[src/rtl/eth_pkg.sv]
// Shared types and constants for the Ethernet transmit scheduler: FSM states,
// the voice packet descriptor and default address / PDU sizing.
package eth_pkg;

  localparam int unsigned ETH_ADDR_WIDTH = 13;
  localparam int unsigned ETH_MAX_PDU    = 1500;
  localparam int unsigned ETH_CTL_LEN_W  = $clog2(ETH_MAX_PDU + 1);
  localparam int unsigned ETH_ID_W       = 8;

  typedef enum logic [1:0] {
    IDLE   = 2'd0,
    LAUNCH = 2'd1,
    WAIT   = 2'd2
  } tx_state_t;

  typedef struct packed {
    logic [ETH_ADDR_WIDTH-1:0] end_addr;
    logic [ETH_ID_W-1:0]       ident;
    logic [ETH_ID_W-1:0]       idx;
  } eth_desc_t;

endpackage

[src/rtl/eth_tx_sched_ring.sv]
// Descriptor ring for closed voice packets: power-of-two FIFO with
// registered full/empty flags and a combinational head view.
module eth_desc_ring
  import eth_pkg::*;
#(
  parameter int unsigned DESC_LOG2 = 2
) (
  input  logic      clk,
  input  logic      rst_n,
  input  logic      push,
  input  eth_desc_t push_desc,
  input  logic      pop,
  output logic      full,
  output logic      empty,
  output eth_desc_t head_c
);

  localparam int unsigned PTR_W = DESC_LOG2 + 1;
  localparam int unsigned DEPTH = 2 ** DESC_LOG2;

  logic [PTR_W-1:0] wptr, rptr;
  logic [PTR_W-1:0] wptr_d, rptr_d;
  logic             push_ok, pop_ok;
  eth_desc_t        mem [DEPTH];

  // A push against a full ring is dropped even when a pop retires a slot
  // in the same cycle, because only the registered flag is consulted.
  always_comb begin
    push_ok = push && !full;
    pop_ok  = pop && !empty;
    wptr_d  = wptr + PTR_W'(push_ok);
    rptr_d  = rptr + PTR_W'(pop_ok);
  end

  always_ff @(posedge clk) begin
    if (!rst_n) begin
      wptr  <= '0;
      rptr  <= '0;
      empty <= 1'b1;
      full  <= 1'b0;
    end else begin
      wptr  <= wptr_d;
      rptr  <= rptr_d;
      empty <= (wptr_d == rptr_d);
      full  <= (wptr_d == {~rptr_d[PTR_W-1], rptr_d[PTR_W-2:0]});
    end
  end

  always_ff @(posedge clk) begin
    if (push_ok) begin
      mem[wptr[PTR_W-2:0]] <= push_desc;
    end
  end

  assign head_c = mem[rptr[PTR_W-2:0]];

endmodule

[src/rtl/eth_tx_sched.sv]
// Transmit scheduler: alternates control replies with queued voice packets and
// hands one frame at a time to the transmitter. Optional send watchdog is
// enabled by defining ETH_TX_SCHED_TIMEOUT_EN.
module eth_tx_sched
  import eth_pkg::*;
#(
  parameter int unsigned ADDR_WIDTH     = ETH_ADDR_WIDTH,
  parameter int unsigned DESC_LOG2      = 2,
  parameter int unsigned TIMEOUT_CYCLES = 65535
) (
  input  logic                     i_clk,
  input  logic                     i_rst_n,
  input  logic                     i_push,
  input  logic [ADDR_WIDTH-1:0]    i_push_end,
  input  logic [15:0]              i_push_id,
  output logic                     o_full,
  output logic                     o_empty,
  input  logic                     i_ctl_req,
  input  logic [ETH_CTL_LEN_W-1:0] i_ctl_len,
  output logic                     o_ctl_gnt,
  output logic                     o_trig_send,
  output logic [ADDR_WIDTH-1:0]    o_data_st,
  output logic [ADDR_WIDTH-1:0]    o_data_end,
  output logic [ETH_ID_W-1:0]      o_pck_ident,
  output logic [ETH_ID_W-1:0]      o_pck_idx,
  output logic                     o_sel_ctl,
  input  logic                     i_send_over,
  output logic                     o_release,
  output logic                     o_timeout
);

  if (ADDR_WIDTH > ETH_ADDR_WIDTH || TIMEOUT_CYCLES == 0) begin : g_bad_cfg
    $error("eth_tx_sched: unsupported ADDR_WIDTH or TIMEOUT_CYCLES");
  end

  tx_state_t             state, state_d;
  logic [ADDR_WIDTH-1:0] start_addr, start_addr_d;
  logic                  last_ctl, last_ctl_d;
  logic                  trig_d, gnt_d, rel_d, sel_ctl_d;
  logic [ADDR_WIDTH-1:0] data_st_d, data_end_d;
  logic [ETH_ID_W-1:0]   ident_d, idx_d;
  logic                  pop;
  logic                  expire;
  logic                  frame_done;
  eth_desc_t             push_desc, head;

  assign push_desc = '{end_addr: ETH_ADDR_WIDTH'(i_push_end),
                       ident:    i_push_id[15:8],
                       idx:      i_push_id[7:0]};

  eth_desc_ring #(
    .DESC_LOG2 (DESC_LOG2)
  ) u_ring (
    .clk       (i_clk),
    .rst_n     (i_rst_n),
    .push      (i_push),
    .push_desc (push_desc),
    .pop       (pop),
    .full      (o_full),
    .empty     (o_empty),
    .head_c    (head)
  );

  assign frame_done = i_send_over || expire;

  // Next-state and launch/retire decisions.
  always_comb begin
    state_d      = state;
    start_addr_d = start_addr;
    last_ctl_d   = last_ctl;
    trig_d       = 1'b0;
    gnt_d        = 1'b0;
    rel_d        = 1'b0;
    pop          = 1'b0;
    data_st_d    = o_data_st;
    data_end_d   = o_data_end;
    ident_d      = o_pck_ident;
    idx_d        = o_pck_idx;
    sel_ctl_d    = o_sel_ctl;

    case (state)
      IDLE: begin
        // Control wins unless it also won last time and voice is waiting.
        if (i_ctl_req && (!last_ctl || o_empty)) begin
          data_st_d  = '0;
          data_end_d = ADDR_WIDTH'(i_ctl_len);
          ident_d    = '0;
          idx_d      = '0;
          sel_ctl_d  = 1'b1;
          gnt_d      = 1'b1;
          trig_d     = 1'b1;
          last_ctl_d = 1'b1;
          state_d    = LAUNCH;
        end else if (!o_empty) begin
          data_st_d  = start_addr;
          data_end_d = ADDR_WIDTH'(head.end_addr);
          ident_d    = head.ident;
          idx_d      = head.idx;
          sel_ctl_d  = 1'b0;
          trig_d     = 1'b1;
          last_ctl_d = 1'b0;
          state_d    = LAUNCH;
        end
      end
      LAUNCH: begin
        state_d = WAIT;
      end
      WAIT: begin
        if (frame_done) begin
          state_d = IDLE;
          if (!o_sel_ctl) begin
            pop          = 1'b1;
            start_addr_d = o_data_end;
            rel_d        = 1'b1;
          end
        end
      end
      default: begin
        state_d = IDLE;
      end
    endcase
  end

  always_ff @(posedge i_clk) begin
    if (!i_rst_n) begin
      state       <= IDLE;
      start_addr  <= '0;
      last_ctl    <= 1'b0;
      o_trig_send <= 1'b0;
      o_ctl_gnt   <= 1'b0;
      o_release   <= 1'b0;
      o_data_st   <= '0;
      o_data_end  <= '0;
      o_pck_ident <= '0;
      o_pck_idx   <= '0;
      o_sel_ctl   <= 1'b0;
    end else begin
      state       <= state_d;
      start_addr  <= start_addr_d;
      last_ctl    <= last_ctl_d;
      o_trig_send <= trig_d;
      o_ctl_gnt   <= gnt_d;
      o_release   <= rel_d;
      o_data_st   <= data_st_d;
      o_data_end  <= data_end_d;
      o_pck_ident <= ident_d;
      o_pck_idx   <= idx_d;
      o_sel_ctl   <= sel_ctl_d;
    end
  end

`ifdef ETH_TX_SCHED_TIMEOUT_EN
  localparam int unsigned WD_W = (TIMEOUT_CYCLES > 1) ? $clog2(TIMEOUT_CYCLES) : 1;

  logic [WD_W-1:0] wd_cnt;

  // Counter holds the number of completed WAIT cycles; expiry on the last one.
  assign expire = (state == WAIT) && (wd_cnt == WD_W'(TIMEOUT_CYCLES - 1));

  always_ff @(posedge i_clk) begin
    if (!i_rst_n) begin
      wd_cnt    <= '0;
      o_timeout <= 1'b0;
    end else begin
      wd_cnt    <= (state == WAIT && state_d == WAIT) ? wd_cnt + WD_W'(1) : '0;
      o_timeout <= expire && !i_send_over;
    end
  end
`else
  assign expire    = 1'b0;
  assign o_timeout = 1'b0;
`endif

endmodule

[config.mk]
export PLATFORM = ihp-sg13g2
export DESIGN_NAME = eth_tx_sched
export DESIGN_NICKNAME = d
export VERILOG_FILES = /design/src/rtl/eth_pkg.sv /design/src/rtl/eth_tx_sched_ring.sv /design/src/rtl/eth_tx_sched.sv
export SDC_FILE = /design/constraint.sdc
export NUM_CORES = 1
export LEC_CHECK = 0
export BUFFER_PORTS_ARGS = -buffer_cell sg13g2_buf_2
export CAP_MARGIN = 20
export CORE_MARGIN = 25
export CORE_UTILIZATION = 34
export DETAILED_ROUTE_END_ITERATION = 16
export PLACE_DENSITY = 0.56
export SYNTH_ARGS = -nofsm -noshare
export SYNTH_HDL_FRONTEND = slang
export SYNTH_SLANG_ARGS = --single-unit
[constraint.sdc]
create_clock -name i_clk -period 1.85 [get_ports i_clk]
set_input_delay 0.4625 -clock i_clk [delete_from_list [all_inputs] [get_ports i_clk]]
set_output_delay 0.4625 -clock i_clk [all_outputs]
set_load 0.02 [all_outputs]
==> summary.md, run 1 <==
| Metric | Value |
|---|---|
| Max-slew violations | 0 |
| Core area | 42100 sq um |
| Post-Synthesis Cells | 575 |
| Critical path cell sequence | nand2b_1 > nor3_2 > nand4_1 > o21ai_1 > nor3_2 > nor3_1 |
| Setup Fix Bufs, Post-CTS | 0 |
| Number of synthesized register bits | 185 |
| CTS buffer count | 49 |
| Most common cell on crit path | nor3_2 |
| Max Cap Viol | 0 |
| Minimum clock period | 1.29 ns |
| IO buf count | 92 |
| Max IR drop VDD | 8.84 mV |
| Setup crit end kind | flip-flop |
| First-pass GRT wire length | 41900 microns |
| Slew HR | 86.3% |
| Clock Tree Root | buf_8 |
| Status | finished, violations left |
| Hold depth | 2 |
| Vias in the first global route | 5599 |
| N_diodes | 0 |
| Cell family with most CP delay | simple AND/OR/NAND/NOR gates |
| Fin util | 43.7% |
| Fmax | 773 MHz |
| Hpwl dp | 21500 microns |
| Post-Route Skew | 0.00464 ns |
| DIE HEIGHT | 257 microns |
| # clock sinks | 185 |
| Finished Cell Area | 18400 sq um |
| Post-synth top flop | dfrbpq_1 |
| Routed via count | 5047 |
| Sequential share of the synthesized area | 62.2% |
| # hold bufs at CTS | 0 |
| Final wirelength | 28200 microns |
| Cell at the slowest stage of the critical path | nor3_2 |
| CTS Buffer Depth | 3 |
| Area delta synth->final | 26.4% |
| Synth warnings | 1 |
| Initial core utilization | 34.6% |
| Post-DP Area | 16900 sq um |
| Hold_sp | i_rst_n |
| CP Class | flip-flop to flip-flop |
| Grt ovf | 0 |
| GP Congestion | 0.494 |
| Most used cells in the layout excluding fill and tap cells | 185 x dfrbpq_1, 185 x tiehi, 116 x mux2_1 |
| P_leak | 1590 nW |
| Library cells used by synthesis | 29 |
| Clk Latency, worst-skew pair | 0.37 ns |
| GRT Overall Usage | 5.76% |
| Final setup fails | 0 |
| DRT antenna net count | 0 |
| FF-to-FF End | u_ring.full$_SDFF_PN0_ |
| H-tree levels | 5 |
| Worst path arrival time | 1.54 ns |
| Reg clk slew, reported paths | 0.03 ns |
| Initial DRC count | 160 |
| # Taps | 0 |
| Hold Crit Class | input port to flip-flop |
| CP max stage delay | 0.30 ns |
| Buf/Inv on CP | 0 |
| IO Pins | 94 |
| # nets final | 965 |
| Fin crit share | 69.9% |
| Worst flop-to-flop path startpoint | state[1]$_SDFFE_PN0P_ |
| Worst-Margin Slew | 0.343 ns |
| Violated checks | max-fanout violations |
| Mapped Avg Cell Area | 25.3 sq um |
| Die area | 66100 sq um |
| TritonCTS clock tree | done |
| Unrepaired setup endpoints after global routing | no |
| Num rows | 54 |
| Max-fanout violation count | 1 |
| Register-to-register path setup slack | 0.56 ns |
| Post-route DRC | 0 |
| Worst setup SP type | flip-flop |
| Sum of negative setup slack | 0 ns |
| Crit-path max FO | 7 |
| Pwr dens | 650 nW/um^2 |
| Drt via density | 5.46 |
| Post-cts resize count | 0 |
| Mean routed wirelength per cell | 30.5 microns |
| R2R depth | 6 |
| Drt first pass iters | 5 |
| Share of layout cells above drive strength 1 | 18.4% |
| Count of final hold-check violations | 0 |
| Antenna violations before repair | 0 |
| Die Span X | 257 microns |
| Syn Std Cell Area | 14600 sq um |
| Largest net degree at the start of global routing | 17 |
| Required @ worst endpoint | 2.10 ns |
| Hold path endpoint | u_ring.empty$_SDFF_PN1_ |
==> synthesized netlist by cell type, drive strengths merged (2+ instances only) <==
| cell | count | area share [%] |
|---|---|---|
| mux4 | 29 | 7.6 |
| a21oi | 25 | 1.6 |
| nand2b | 5 | 0.35 |
| o21ai | 18 | 1.1 |
| nor2b | 2 | 0.15 |
| xnor2 | 6 | 0.60 |
| inv | 4 | 0.15 |
| a22oi | 42 | 3.1 |
| nor3 | 6 | 0.52 |
| mux2 | 116 | 14 |
| xor2 | 4 | 0.40 |
| nor2 | 46 | 2.3 |
| buf | 47 | 3.2 |
| dfrbpq | 185 | 62 |
| nand3 | 2 | 0.12 |
| and2 | 3 | 0.19 |
| nand2 | 29 | 1.4 |
==> state kept, by name (all words and copies together) (netlist names) <==
name          flops
last_ctl          1
o_ctl_gnt         1
o_data_end       13
o_data_st        13
o_pck_ident       8
o_pck_idx         8
o_release         1
o_trig_send       1
start_addr       13
state             2
u_ring.empty      1
u_ring.full       1
u_ring.mem      116
u_ring.rptr       3
u_ring.wptr       3
==> layer usage <==
layer | wire, microns | vias to the layer above | track usage (%)
Metal1 | - | 2768 | -
Metal2 | 15100 | 2256 | 13.7
Metal3 | 13000 | 21 | 9.68
Metal4 | 78 | 2 | 0.0132
Metal5 | 7 | - | 0
==> through the flow <==
| stage | worst slack [ns] | total power, W | hold WS [ns] | std cells |
|---|---|---|---|---|
| global route | 0.401 | 0.0124 | 0.223 | 925 |
| finish | 0.557 | 0.0120 | 0.243 | 925 |
| detailed placement | 0.259 | 0.00820 | 0.293 | 869 |
| floorplan | 0.528 | 0.00779 | 0.283 | 759 |
| CTS | 0.512 | 0.0120 | 0.220 | 925 |
| global placement | 0.271 | 0.00818 | 0.290 | 869 |
==> how the worst max path moves through the flow <==
stage,slack (ns),to,depth (start not counted),start
2_1_floorplan,0.53,u_ring.mem[3][18]$_DFFE_PP_,6,i_push
3_3_place_gp,0.27,u_ring.mem[1][25]$_DFFE_PP_,7,i_push
3_5_place_dp,0.26,u_ring.mem[1][16]$_DFFE_PP_,7,i_push
4_1_cts,0.51,o_data_end[2]$_SDFFE_PN0P_,5,u_ring.rptr[1]$_SDFF_PN0_
5_1_grt,0.40,u_ring.empty$_SDFF_PN1_,6,state[1]$_SDFFE_PN0P_
6_report,0.56,u_ring.full$_SDFF_PN0_,6,state[1]$_SDFFE_PN0P_
==> final cells by class <==
| type | instances | area [sq um] |
|---|---|---|
| Multi-Input combinational cell | 337 | 5000 |
| Clock inverter | 7 | 38.1 |
| Clock buffer | 49 | 1500 |
| Timing Repair Buffer | 157 | 1440 |
| Fill cell | 2478 | 23700 |
| Sequential cell | 185 | 9060 |
| Inverter | 4 | 21.8 |
| Tie cell | 186 | 1350 |
==> where the power goes <==
group | internal (W) | total (W) | switching (W)
clock network | 0.00258 | 0.00383 | 0.00125
registers | 0.00666 | 0.00699 | 0.000330
logic | 0.000691 | 0.00115 | 0.000457
total | 0.00992 | 0.0120 | 0.00204
==> cells by family after synthesis <==
logic type      share of synthesized area [%]
other cells                            0.0996
mux                                      22.0
compound gates                           5.81
xor+xnor                                0.996
simple gates                             5.47
flops                                    62.2
buf+inv                                  3.39
Note: power is estimated with default switching activity, not from simulation.
==> inputs of run 2 (changes only) <==
--- a/config.mk
+++ b/config.mk
@@ -5,12 +5,13 @@
 export SDC_FILE = /design/constraint.sdc
 export NUM_CORES = 1
 export LEC_CHECK = 0
+export ABC_AREA = 1
 export BUFFER_PORTS_ARGS = -buffer_cell sg13g2_buf_2
 export CAP_MARGIN = 20
 export CORE_MARGIN = 25
 export CORE_UTILIZATION = 34
 export DETAILED_ROUTE_END_ITERATION = 16
-export PLACE_DENSITY = 0.56
+export PLACE_DENSITY = 0.58
 export SYNTH_ARGS = -nofsm -noshare
 export SYNTH_HDL_FRONTEND = slang
 export SYNTH_SLANG_ARGS = --single-unit
==> constraint.sdc (replaced) <==
create_clock -name i_clk -period 1.1 [get_ports i_clk]
set_input_delay 0.275 -clock i_clk [delete_from_list [all_inputs] [get_ports i_clk]]
set_output_delay 0.275 -clock i_clk [all_outputs]
set_load 0.02 [all_outputs]
==> run 2 against run 1 <==
Effect of this change: the flow still finishes with violations (max-fanout violations); first-iteration DRC count increased by 110%; global-route usage increased by 0.094 points; worst hold slack got worse by 0.14 ns; clock skew increased by 0.0068 ns; critical path depth increased by 1; sequential share of layout area decreased by 3.5 points; largest cell class unchanged.
==> summary.md, run 2 <==
| Metric | Value |
|---|---|
| Sequential share of the synthesized area | 59.7% (was 62.2%) |
| Post-Synthesis Cells | 913 (was 575) |
| Pwr dens | 1010 nW/um^2 (was 650 nW/um^2) |
| Slew HR | 91.4% (was 86.3%) |
| Placed cell count | 1252 (was 869) |
| Finished Cell Area | 19900 sq um (was 18400 sq um) |
| Final setup fails | 0 (unchanged) |
| Syn Std Cell Area | 15200 sq um (was 14600 sq um) |
| Vias in the first global route | 7226 (was 5599) |
| Drt via density | 5.27 (was 5.46) |
| Clock Tree Root | buf_8 (unchanged) |
| Simple-Gate Fraction of Synth Area | 12.6% (was 5.47%) |
| Max IR drop VDD | 14.7 mV (was 8.84 mV) |
| Tot Pwr | 0.0201 W (was 0.0120 W) |
| Number of synthesized register bits | 185 (unchanged) |
| CTS buffer count | 49 (unchanged) |
| Die Span X | 261 microns (was 257 microns) |
| DRT antenna net count | 0 (unchanged) |
| Mapped Avg Cell Area | 16.6 sq um (was 25.3 sq um) |
| Fin cells | 1314 (was 925) |
| Final wirelength | 30200 microns (was 28200 microns) |
| Status | finished, violations left (unchanged) |
| Grt ovf | 0 (unchanged) |
| GP Congestion | 0.494 (about the same) |
| Unrepaired setup endpoints after global routing | yes (was no) |
| Minimum clock period | 1.05 ns (was 1.29 ns) |
| Crit-path max FO | 7 (unchanged) |
| # Taps | 0 (unchanged) |
| Count leader, synth | o21ai_1 (was dfrbpq_1) |
| Wl on Metal2 | 16700 microns (was 15100 microns) |
| Fmax | 951 MHz (was 773 MHz) |
| Worst-Margin Slew | 0.216 ns (was 0.343 ns) |
| Post-DP Area | 18200 sq um (was 16900 sq um) |
| Post-Route Skew | 0.0114 ns (was 0.00464 ns) |
| P_leak | 1600 nW (was 1590 nW) |
| H-tree levels | 5 (unchanged) |
| Buf/Inv on CP | 3 (was 0) |
| Hpwl dp | 23500 microns (was 21500 microns) |
| Largest net degree at the start of global routing | 17 (unchanged) |
| Critical path cell sequence | buf_1 > o21ai_1 > nor2b_2 > buf_2 > buf_8 > nand2_1 > a21oi_1 (was nand2b_1 > nor3_2 > nand4_1 > o21ai_1 > nor3_2 > nor3_1) |
| Violated checks | max-fanout violations (unchanged) |
| Register-to-register path setup slack | 0.05 ns (was 0.56 ns) |
| IO Pins | 94 (unchanged) |
| TritonCTS clock tree | done (unchanged) |
| Compound-gate portion of the synthesized area | 19.5% (was 5.81%) |
| Initial DRC count | 337 (was 160) |
| Largest cells by area after synthesis | dfrbpq_1 60%, o21ai_1 13%, nand2_1 8.3% (was dfrbpq_1 62%, mux2_1 14%, mux4_1 7.6%) |
| Hold_ws | 0.106 ns (was 0.243 ns) |
| Max-fanout violation count | 1 (unchanged) |
| Most common cell after layout, fill and taps aside | o21ai_1 |
| Count of final hold-check violations | 0 (unchanged) |
| Cell family with most CP delay | buffers and inverters (was simple AND/OR/NAND/NOR gates) |
| Area delta synth->final | 30.8% (was 26.4%) |
| Mean routed wirelength per cell | 23.0 microns (was 30.5 microns) |
| Largest family of logic cells by synthesized area | compound AO/OA/AOI/OAI gates (was multiplexers) |
| Sum of negative setup slack | 0 ns (unchanged) |
| Fin crit share | 95.6% (was 69.9%) |
| Post-route DRC | 0 (unchanged) |
| Core area | 43800 sq um (was 42100 sq um) |
| # nets final | 1354 (was 965) |
| Required @ worst endpoint | 1.35 ns (was 2.10 ns) |
| DIE HEIGHT | 261 microns (was 257 microns) |
| IO buf count | 92 (unchanged) |
| CP Class | flip-flop to flip-flop (unchanged) |
| Area share of the largest cell type after synthesis | 59.7% (was 62.2%) |
| Cell at the slowest stage of the critical path | dfrbpq_2 (was nor3_2) |
| Max-slew violations | 0 (unchanged) |
| Hold Crit Class | input port to flip-flop (unchanged) |
| Mux cell area share after synthesis | 0% (was 22.0%) |
| Share of layout cells above drive strength 1 | 18.3% (was 18.4%) |
| Antenna violations before repair | 0 (unchanged) |
| Clk Latency, worst-skew pair | 0.38 ns (was 0.37 ns) |
| Library cells used by synthesis | 27 (was 29) |
| GRT Overall Usage | 5.86% (was 5.76%) |
| Most used cells in the layout excluding fill and tap cells | 220 x o21ai_1, 185 x tiehi, 181 x dfrbpq_1 (was 185 x dfrbpq_1, 185 x tiehi, 116 x mux2_1) |
| # clock sinks | 185 (unchanged) |
| Max Cap Viol | 0 (unchanged) |
| Metal4 WL post-DR | 455 microns (was 78 microns) |
| Synth warnings | 1 (unchanged) |
| Post-synth top flop | dfrbpq_1 (unchanged) |
| Num rows | 55 (was 54) |
| Cell taking the most area after synthesis | dfrbpq_1 (unchanged) |
| CP max stage delay | 0.19 ns (was 0.30 ns) |
| Die area | 68300 sq um (was 66100 sq um) |
| Metal3 WL post-DR | 13000 microns (about the same) |
| Initial core utilization | 34.7% (was 34.6%) |
| CTS Buffer Depth | 3 (unchanged) |
| Synth top cells by count | 220 x o21ai_1, 185 x dfrbpq_1, 174 x nand2_1 (was 185 x dfrbpq_1, 116 x mux2_1, 46 x nor2_1) |
| First-pass GRT wire length | 46600 microns (was 41900 microns) |
| Largest register FFs | 116 (unchanged) |
| Routed via count | 6920 (was 5047) |
| N_diodes | 0 (unchanged) |
| Worst setup SP type | flip-flop (unchanged) |
| Worst path arrival time | 1.30 ns (was 1.54 ns) |
| Reg clk slew, reported paths | 0.03 ns (about the same) |
| Xor and xnor area share after synthesis | 0.287% (was 0.996%) |
| Setup crit end kind | flip-flop (unchanged) |
| Drt first pass iters | 4 (was 5) |
-- run 2: per-stage QoR --
| stage | util, % | setup slack, ns |
|---|---|---|
| after floorplan | - | 0.101 |
| after global placement | 41.5 | -0.0714 |
| after detailed placement | 41.5 | -0.141 |
| after CTS | 45.1 | 0.00797 |
| after global routing | 45.3 | -0.0197 |
| final | 45.3 | 0.0488 |
-- run 2: repair_timing --
action | CTS | global route
setup endpoints to repair | 9 | 63
pin swaps | 0 | 12
setup buffers | 0 | 6
hold buffers | 0 | 0
gates resized for setup | 6 | 14
cloned | 0 | 0
-- run 2: cell type report --
class	count	area (sq um)
clock inverter	7	38.1
timing repair buffer	229	2490
tie	186	1350
sequential	185	9070
fill	2684	24000
clock buffer	49	1500
multi-input combinational	575	4940
inverter	83	468
-- run 2: kinds of logic after synthesis --
group | Yosys count
AO/OA/AOI/OAI | 321
XOR/XNOR | 3
buffers and inverters | 151
flip-flops | 185
other | 2
AND/OR/NAND/NOR | 251
-- run 2: routing by layer --
metal / global-route usage (%) / vias to the layer above / share of wire [%]
Metal1: - / 3784 / -
Metal2: 14.7 / 3062 / 55
Metal3: 9.25 / 74 / 43
Metal4: 0 / 0 / 1.5
Metal5: 0 / - / 0
-- run 2: worst min-delay path: cells and delay by family --
kind,cells,cell delay (ns)
compound gates,2,0.08
buf+inv,1,0.09
-- run 2: where the power goes --
| group | internal, W | switching, W |
|---|---|---|
| clock | 0.00433 | 0.00213 |
| sequential | 0.0110 | 0.000492 |
| combinational | 0.000882 | 0.00118 |
-- run 2: path summary, 6_finish.rpt --
| check | startpoint | endpoint | cells past startpoint |
|---|---|---|---|
| setup / recovery | u_ring.empty$_SDFF_PN1_ | o_pck_ident[7]$_SDFFE_PN0P_ | 7 |
| hold / removal | i_rst_n | start_addr[11]$_SDFFE_PN0P_ | 3 |
| setup reg to reg | u_ring.empty$_SDFF_PN1_ | o_pck_ident[7]$_SDFFE_PN0P_ | 7 |
| hold reg to reg | u_ring.mem[0][0]$_DFFE_PP_ | u_ring.mem[0][0]$_DFFE_PP_ | 2 |
==> inputs of run 3 (changes only) <==
--- a/config.mk
+++ b/config.mk
@@ -5,7 +5,6 @@
 export SDC_FILE = /design/constraint.sdc
 export NUM_CORES = 1
 export LEC_CHECK = 0
-export ABC_AREA = 1
 export BUFFER_PORTS_ARGS = -buffer_cell sg13g2_buf_2
 export CAP_MARGIN = 20
 export CORE_MARGIN = 25
==> run 3 against run 2 <==
Effect of this change: the run still ends with max-fanout violations unresolved; sequential cell count did not move; fmax rose by 1.8%; worst setup slack improved by 0.019 ns; routed wire length fell by 4.7%; clock power barely moved; utilization rose by 0.68 points; critical path depth fell by 1; via count fell by 25%; largest power group unchanged.
==> summary.md, run 3 (synthesized netlist as in run 1, its figures left out) <==
| Metric | Value |
|---|---|
| Max Cap Viol | 0 (unchanged) |
| Drt via density | 5.38 (was 5.27) |
| Most used cells in the layout excluding fill and tap cells | 185 x tiehi, 181 x dfrbpq_1, 116 x mux2_1 (was 220 x o21ai_1, 185 x tiehi, 181 x dfrbpq_1) |
| Violated checks | max-fanout violations (unchanged) |
| Worst path arrival time | 1.28 ns (was 1.30 ns) |
| Clock Tree Root | buf_8 (unchanged) |
| Setup crit end kind | flip-flop (unchanged) |
| IO Pins | 94 (unchanged) |
| Clk Latency, worst-skew pair | 0.38 ns (about the same) |
| Max IR drop VDD | 14.6 mV (was 14.7 mV) |
| Seq pwr share | 57.5% (about the same) |
| GRT Overall Usage | 5.88% (was 5.86%) |
| TritonCTS clock tree | done (unchanged) |
| Fin crit share | 93.8% (was 95.6%) |
| P_leak | 1570 nW (was 1600 nW) |
| Drt first pass iters | 4 (unchanged) |
| N_diodes | 0 (unchanged) |
| Area delta synth->final | 33.0% (was 30.8%) |
| GP Congestion | 0.500 (was 0.494) |
| Post-Route Skew | 0.0106 ns (was 0.0114 ns) |
| CP max stage delay | 0.18 ns (was 0.19 ns) |
| Unrepaired setup endpoints after global routing | yes (unchanged) |
| CTS Buffer Depth | 3 (unchanged) |
| Status | finished, violations left (unchanged) |
| Switching share of power | 17.2% (was 18.9%) |
| Hold depth | 2 (was 3) |
| Worst-Margin Slew | 0.230 ns (was 0.216 ns) |
| R2R depth | 6 (was 7) |
| # nets final | 999 (was 1354) |
| Core area | 42100 sq um (was 43800 sq um) |
| Reg clk slew, reported paths | 0.03 ns (about the same) |
| DIE HEIGHT | 257 microns (was 261 microns) |
| Int Pwr | 0.0169 W (was 0.0163 W) |
| # hold bufs at CTS | 0 (unchanged) |
| Die Span X | 257 microns (was 261 microns) |
| Max-fanout violation count | 1 (unchanged) |
| Die area | 66100 sq um (was 68300 sq um) |
| # clock sinks | 185 (unchanged) |
| Most common cell after layout, fill and taps aside | tiehi (was o21ai_1) |
| Fmax | 969 MHz (was 951 MHz) |
| Fin cells | 959 (was 1314) |
| Gate power share | 10.9% (was 10.3%) |
| Hpwl dp | 22400 microns (was 23500 microns) |
| Largest net degree at the start of global routing | 17 (unchanged) |
| CP Class | flip-flop to flip-flop (unchanged) |
| Initial core utilization | 34.6% (was 34.7%) |
| # Taps | 0 (unchanged) |
| Hold Crit Class | input port to flip-flop (unchanged) |
| Num rows | 54 (was 55) |
| Sum of negative setup slack | 0 ns (unchanged) |
| P_sw | 0.00350 W (was 0.00380 W) |
| Critical path cell sequence | buf_2 > buf_8 > buf_1 > mux4_1 > nand2_1 > a21oi_1 (was buf_1 > o21ai_1 > nor2b_2 > buf_2 > buf_8 > nand2_1 > a21oi_1) |
| CTS buffer count | 49 (unchanged) |
| Initial DRC count | 181 (was 337) |
| Slew HR | 90.8% (was 91.4%) |
| Minimum clock period | 1.03 ns (was 1.05 ns) |
| Routed via count | 5164 (was 6920) |
| Final wirelength | 28800 microns (was 30200 microns) |
| Cell family with most CP delay | buffers and inverters (unchanged) |
| IO buf count | 92 (unchanged) |
| Mean routed wirelength per cell | 30.0 microns (was 23.0 microns) |
| Placed cell count | 894 (was 1252) |
| Max-slew violations | 0 (unchanged) |
| Grt ovf | 0 (unchanged) |
| Post-route DRC | 0 (unchanged) |
| Cell at the slowest stage of the critical path | dfrbpq_1 (was dfrbpq_2) |
| Number of cells on the critical path | 6 (was 7) |
| Share of layout cells above drive strength 1 | 22.7% (was 18.3%) |
| Antenna violations before repair | 0 (unchanged) |
| Final setup fails | 0 (unchanged) |
| Crit-path max FO | 8 (was 7) |
| Worst setup SP type | flip-flop (unchanged) |
| Vias in the first global route | 5729 (was 7226) |
| DRT antenna net count | 0 (unchanged) |
| Buf/Inv on CP | 3 (unchanged) |
| Largest register FFs | 116 (unchanged) |
| Clock power share | 31.6% (was 32.2%) |
| H-tree levels | 5 (unchanged) |
| Pwr dens | 1050 nW/um^2 (was 1010 nW/um^2) |
| First-pass GRT wire length | 43000 microns (was 46600 microns) |
| Required @ worst endpoint | 1.35 ns (about the same) |
| Count of final hold-check violations | 0 (unchanged) |
==> run 3: cell types whose count changed in the layout (fill, tap and decap cells not counted), sizes merged, moves of 18 or more <==
| cell | previous run | this run |
|---|---|---|
| mux4 | 0 | 29 |
| a22oi | 24 | 42 |
| mux2 | 0 | 116 |
| a21oi | 76 | 25 |
| o21ai | 220 | 18 |
| nand2 | 180 | 29 |
| inv | 90 | 11 |
| buf | 278 | 240 |
==> run 3: repair_timing <==
item,CTS,global route
resized for setup,6,20
pin swaps,1,9
endpoints found under the hold margin,0,0
setup endpoints to repair,33,53
setup buffers,0,9
==> run 3: cell type report <==
type,instances,area (sq um)
Clock buffer,49,1500
Sequential cell,185,9070
Inverter,4,21.8
Multi-Input combinational cell,337,5020
Fill cell,2392,22800
Tie cell,186,1350
Clock inverter,7,38.1
Timing Repair Buffer,191,2370
==> run 3: final timing paths <==
kind | startpoint | endpoint | slack, ns
worst min-delay path | i_rst_n | u_ring.empty$_SDFF_PN1_ | 0.06
worst max-delay path | u_ring.rptr[1]$_SDFF_PN0_ | o_data_end[9]$_SDFFE_PN0P_ | 0.07
worst max register to register | u_ring.rptr[1]$_SDFF_PN0_ | o_data_end[9]$_SDFFE_PN0P_ | 0.07
worst min register to register | start_addr[5]$_SDFFE_PN0P_ | o_data_st[5]$_SDFFE_PN0P_ | 0.30
==> run 3: through the flow <==
stage / hold slack [ns] / setup WS (ns) / total power (W) / instance area (sq um) / util (%)
floorplan: 0.283 / 0.00555 / 0.0131 / 15900 / -
global placement: 0.291 / -0.100 / 0.0139 / 17600 / 41.8
detailed placement: 0.295 / -0.101 / 0.0140 / 17600 / 41.8
CTS: 0.0343 / 0.00263 / 0.0205 / 19200 / 45.5
global route: 0.0295 / -0.0187 / 0.0211 / 19400 / 46.0
finish: 0.0613 / 0.0678 / 0.0204 / 19400 / 46.0
==> run 3: layer usage <==
metal / wire length, microns / track usage, % / vias up
Metal2: 15000 / 13.9 / 2281
Metal3: 13400 / 10.0 / 36
Metal1: - / - / 2847
Metal4: 268 / 0 / 0
Metal5: 0 / 0 / -
==> run 3: worst reg2reg max path, stage by stage, from the launching register on <==
cell and delay, ns:
dfrbpq_1 0.18, buf_2 0.15, buf_8 0.13, buf_1 0.16, mux4_1 0.18, nand2_1 0.06, a21oi_1 0.06
==> run 3: power groups by stage <==
stage | Combinational [W] | Clock [W] | Sequential (W)
after global placement | 0.00213 | 0 | 0.0118
after CTS | 0.00219 | 0.00653 | 0.0118
after global routing | 0.00242 | 0.00682 | 0.0119
after detailed placement | 0.00216 | 0 | 0.0118
after floorplan | 0.00142 | 0 | 0.0117
final | 0.00222 | 0.00645 | 0.0117
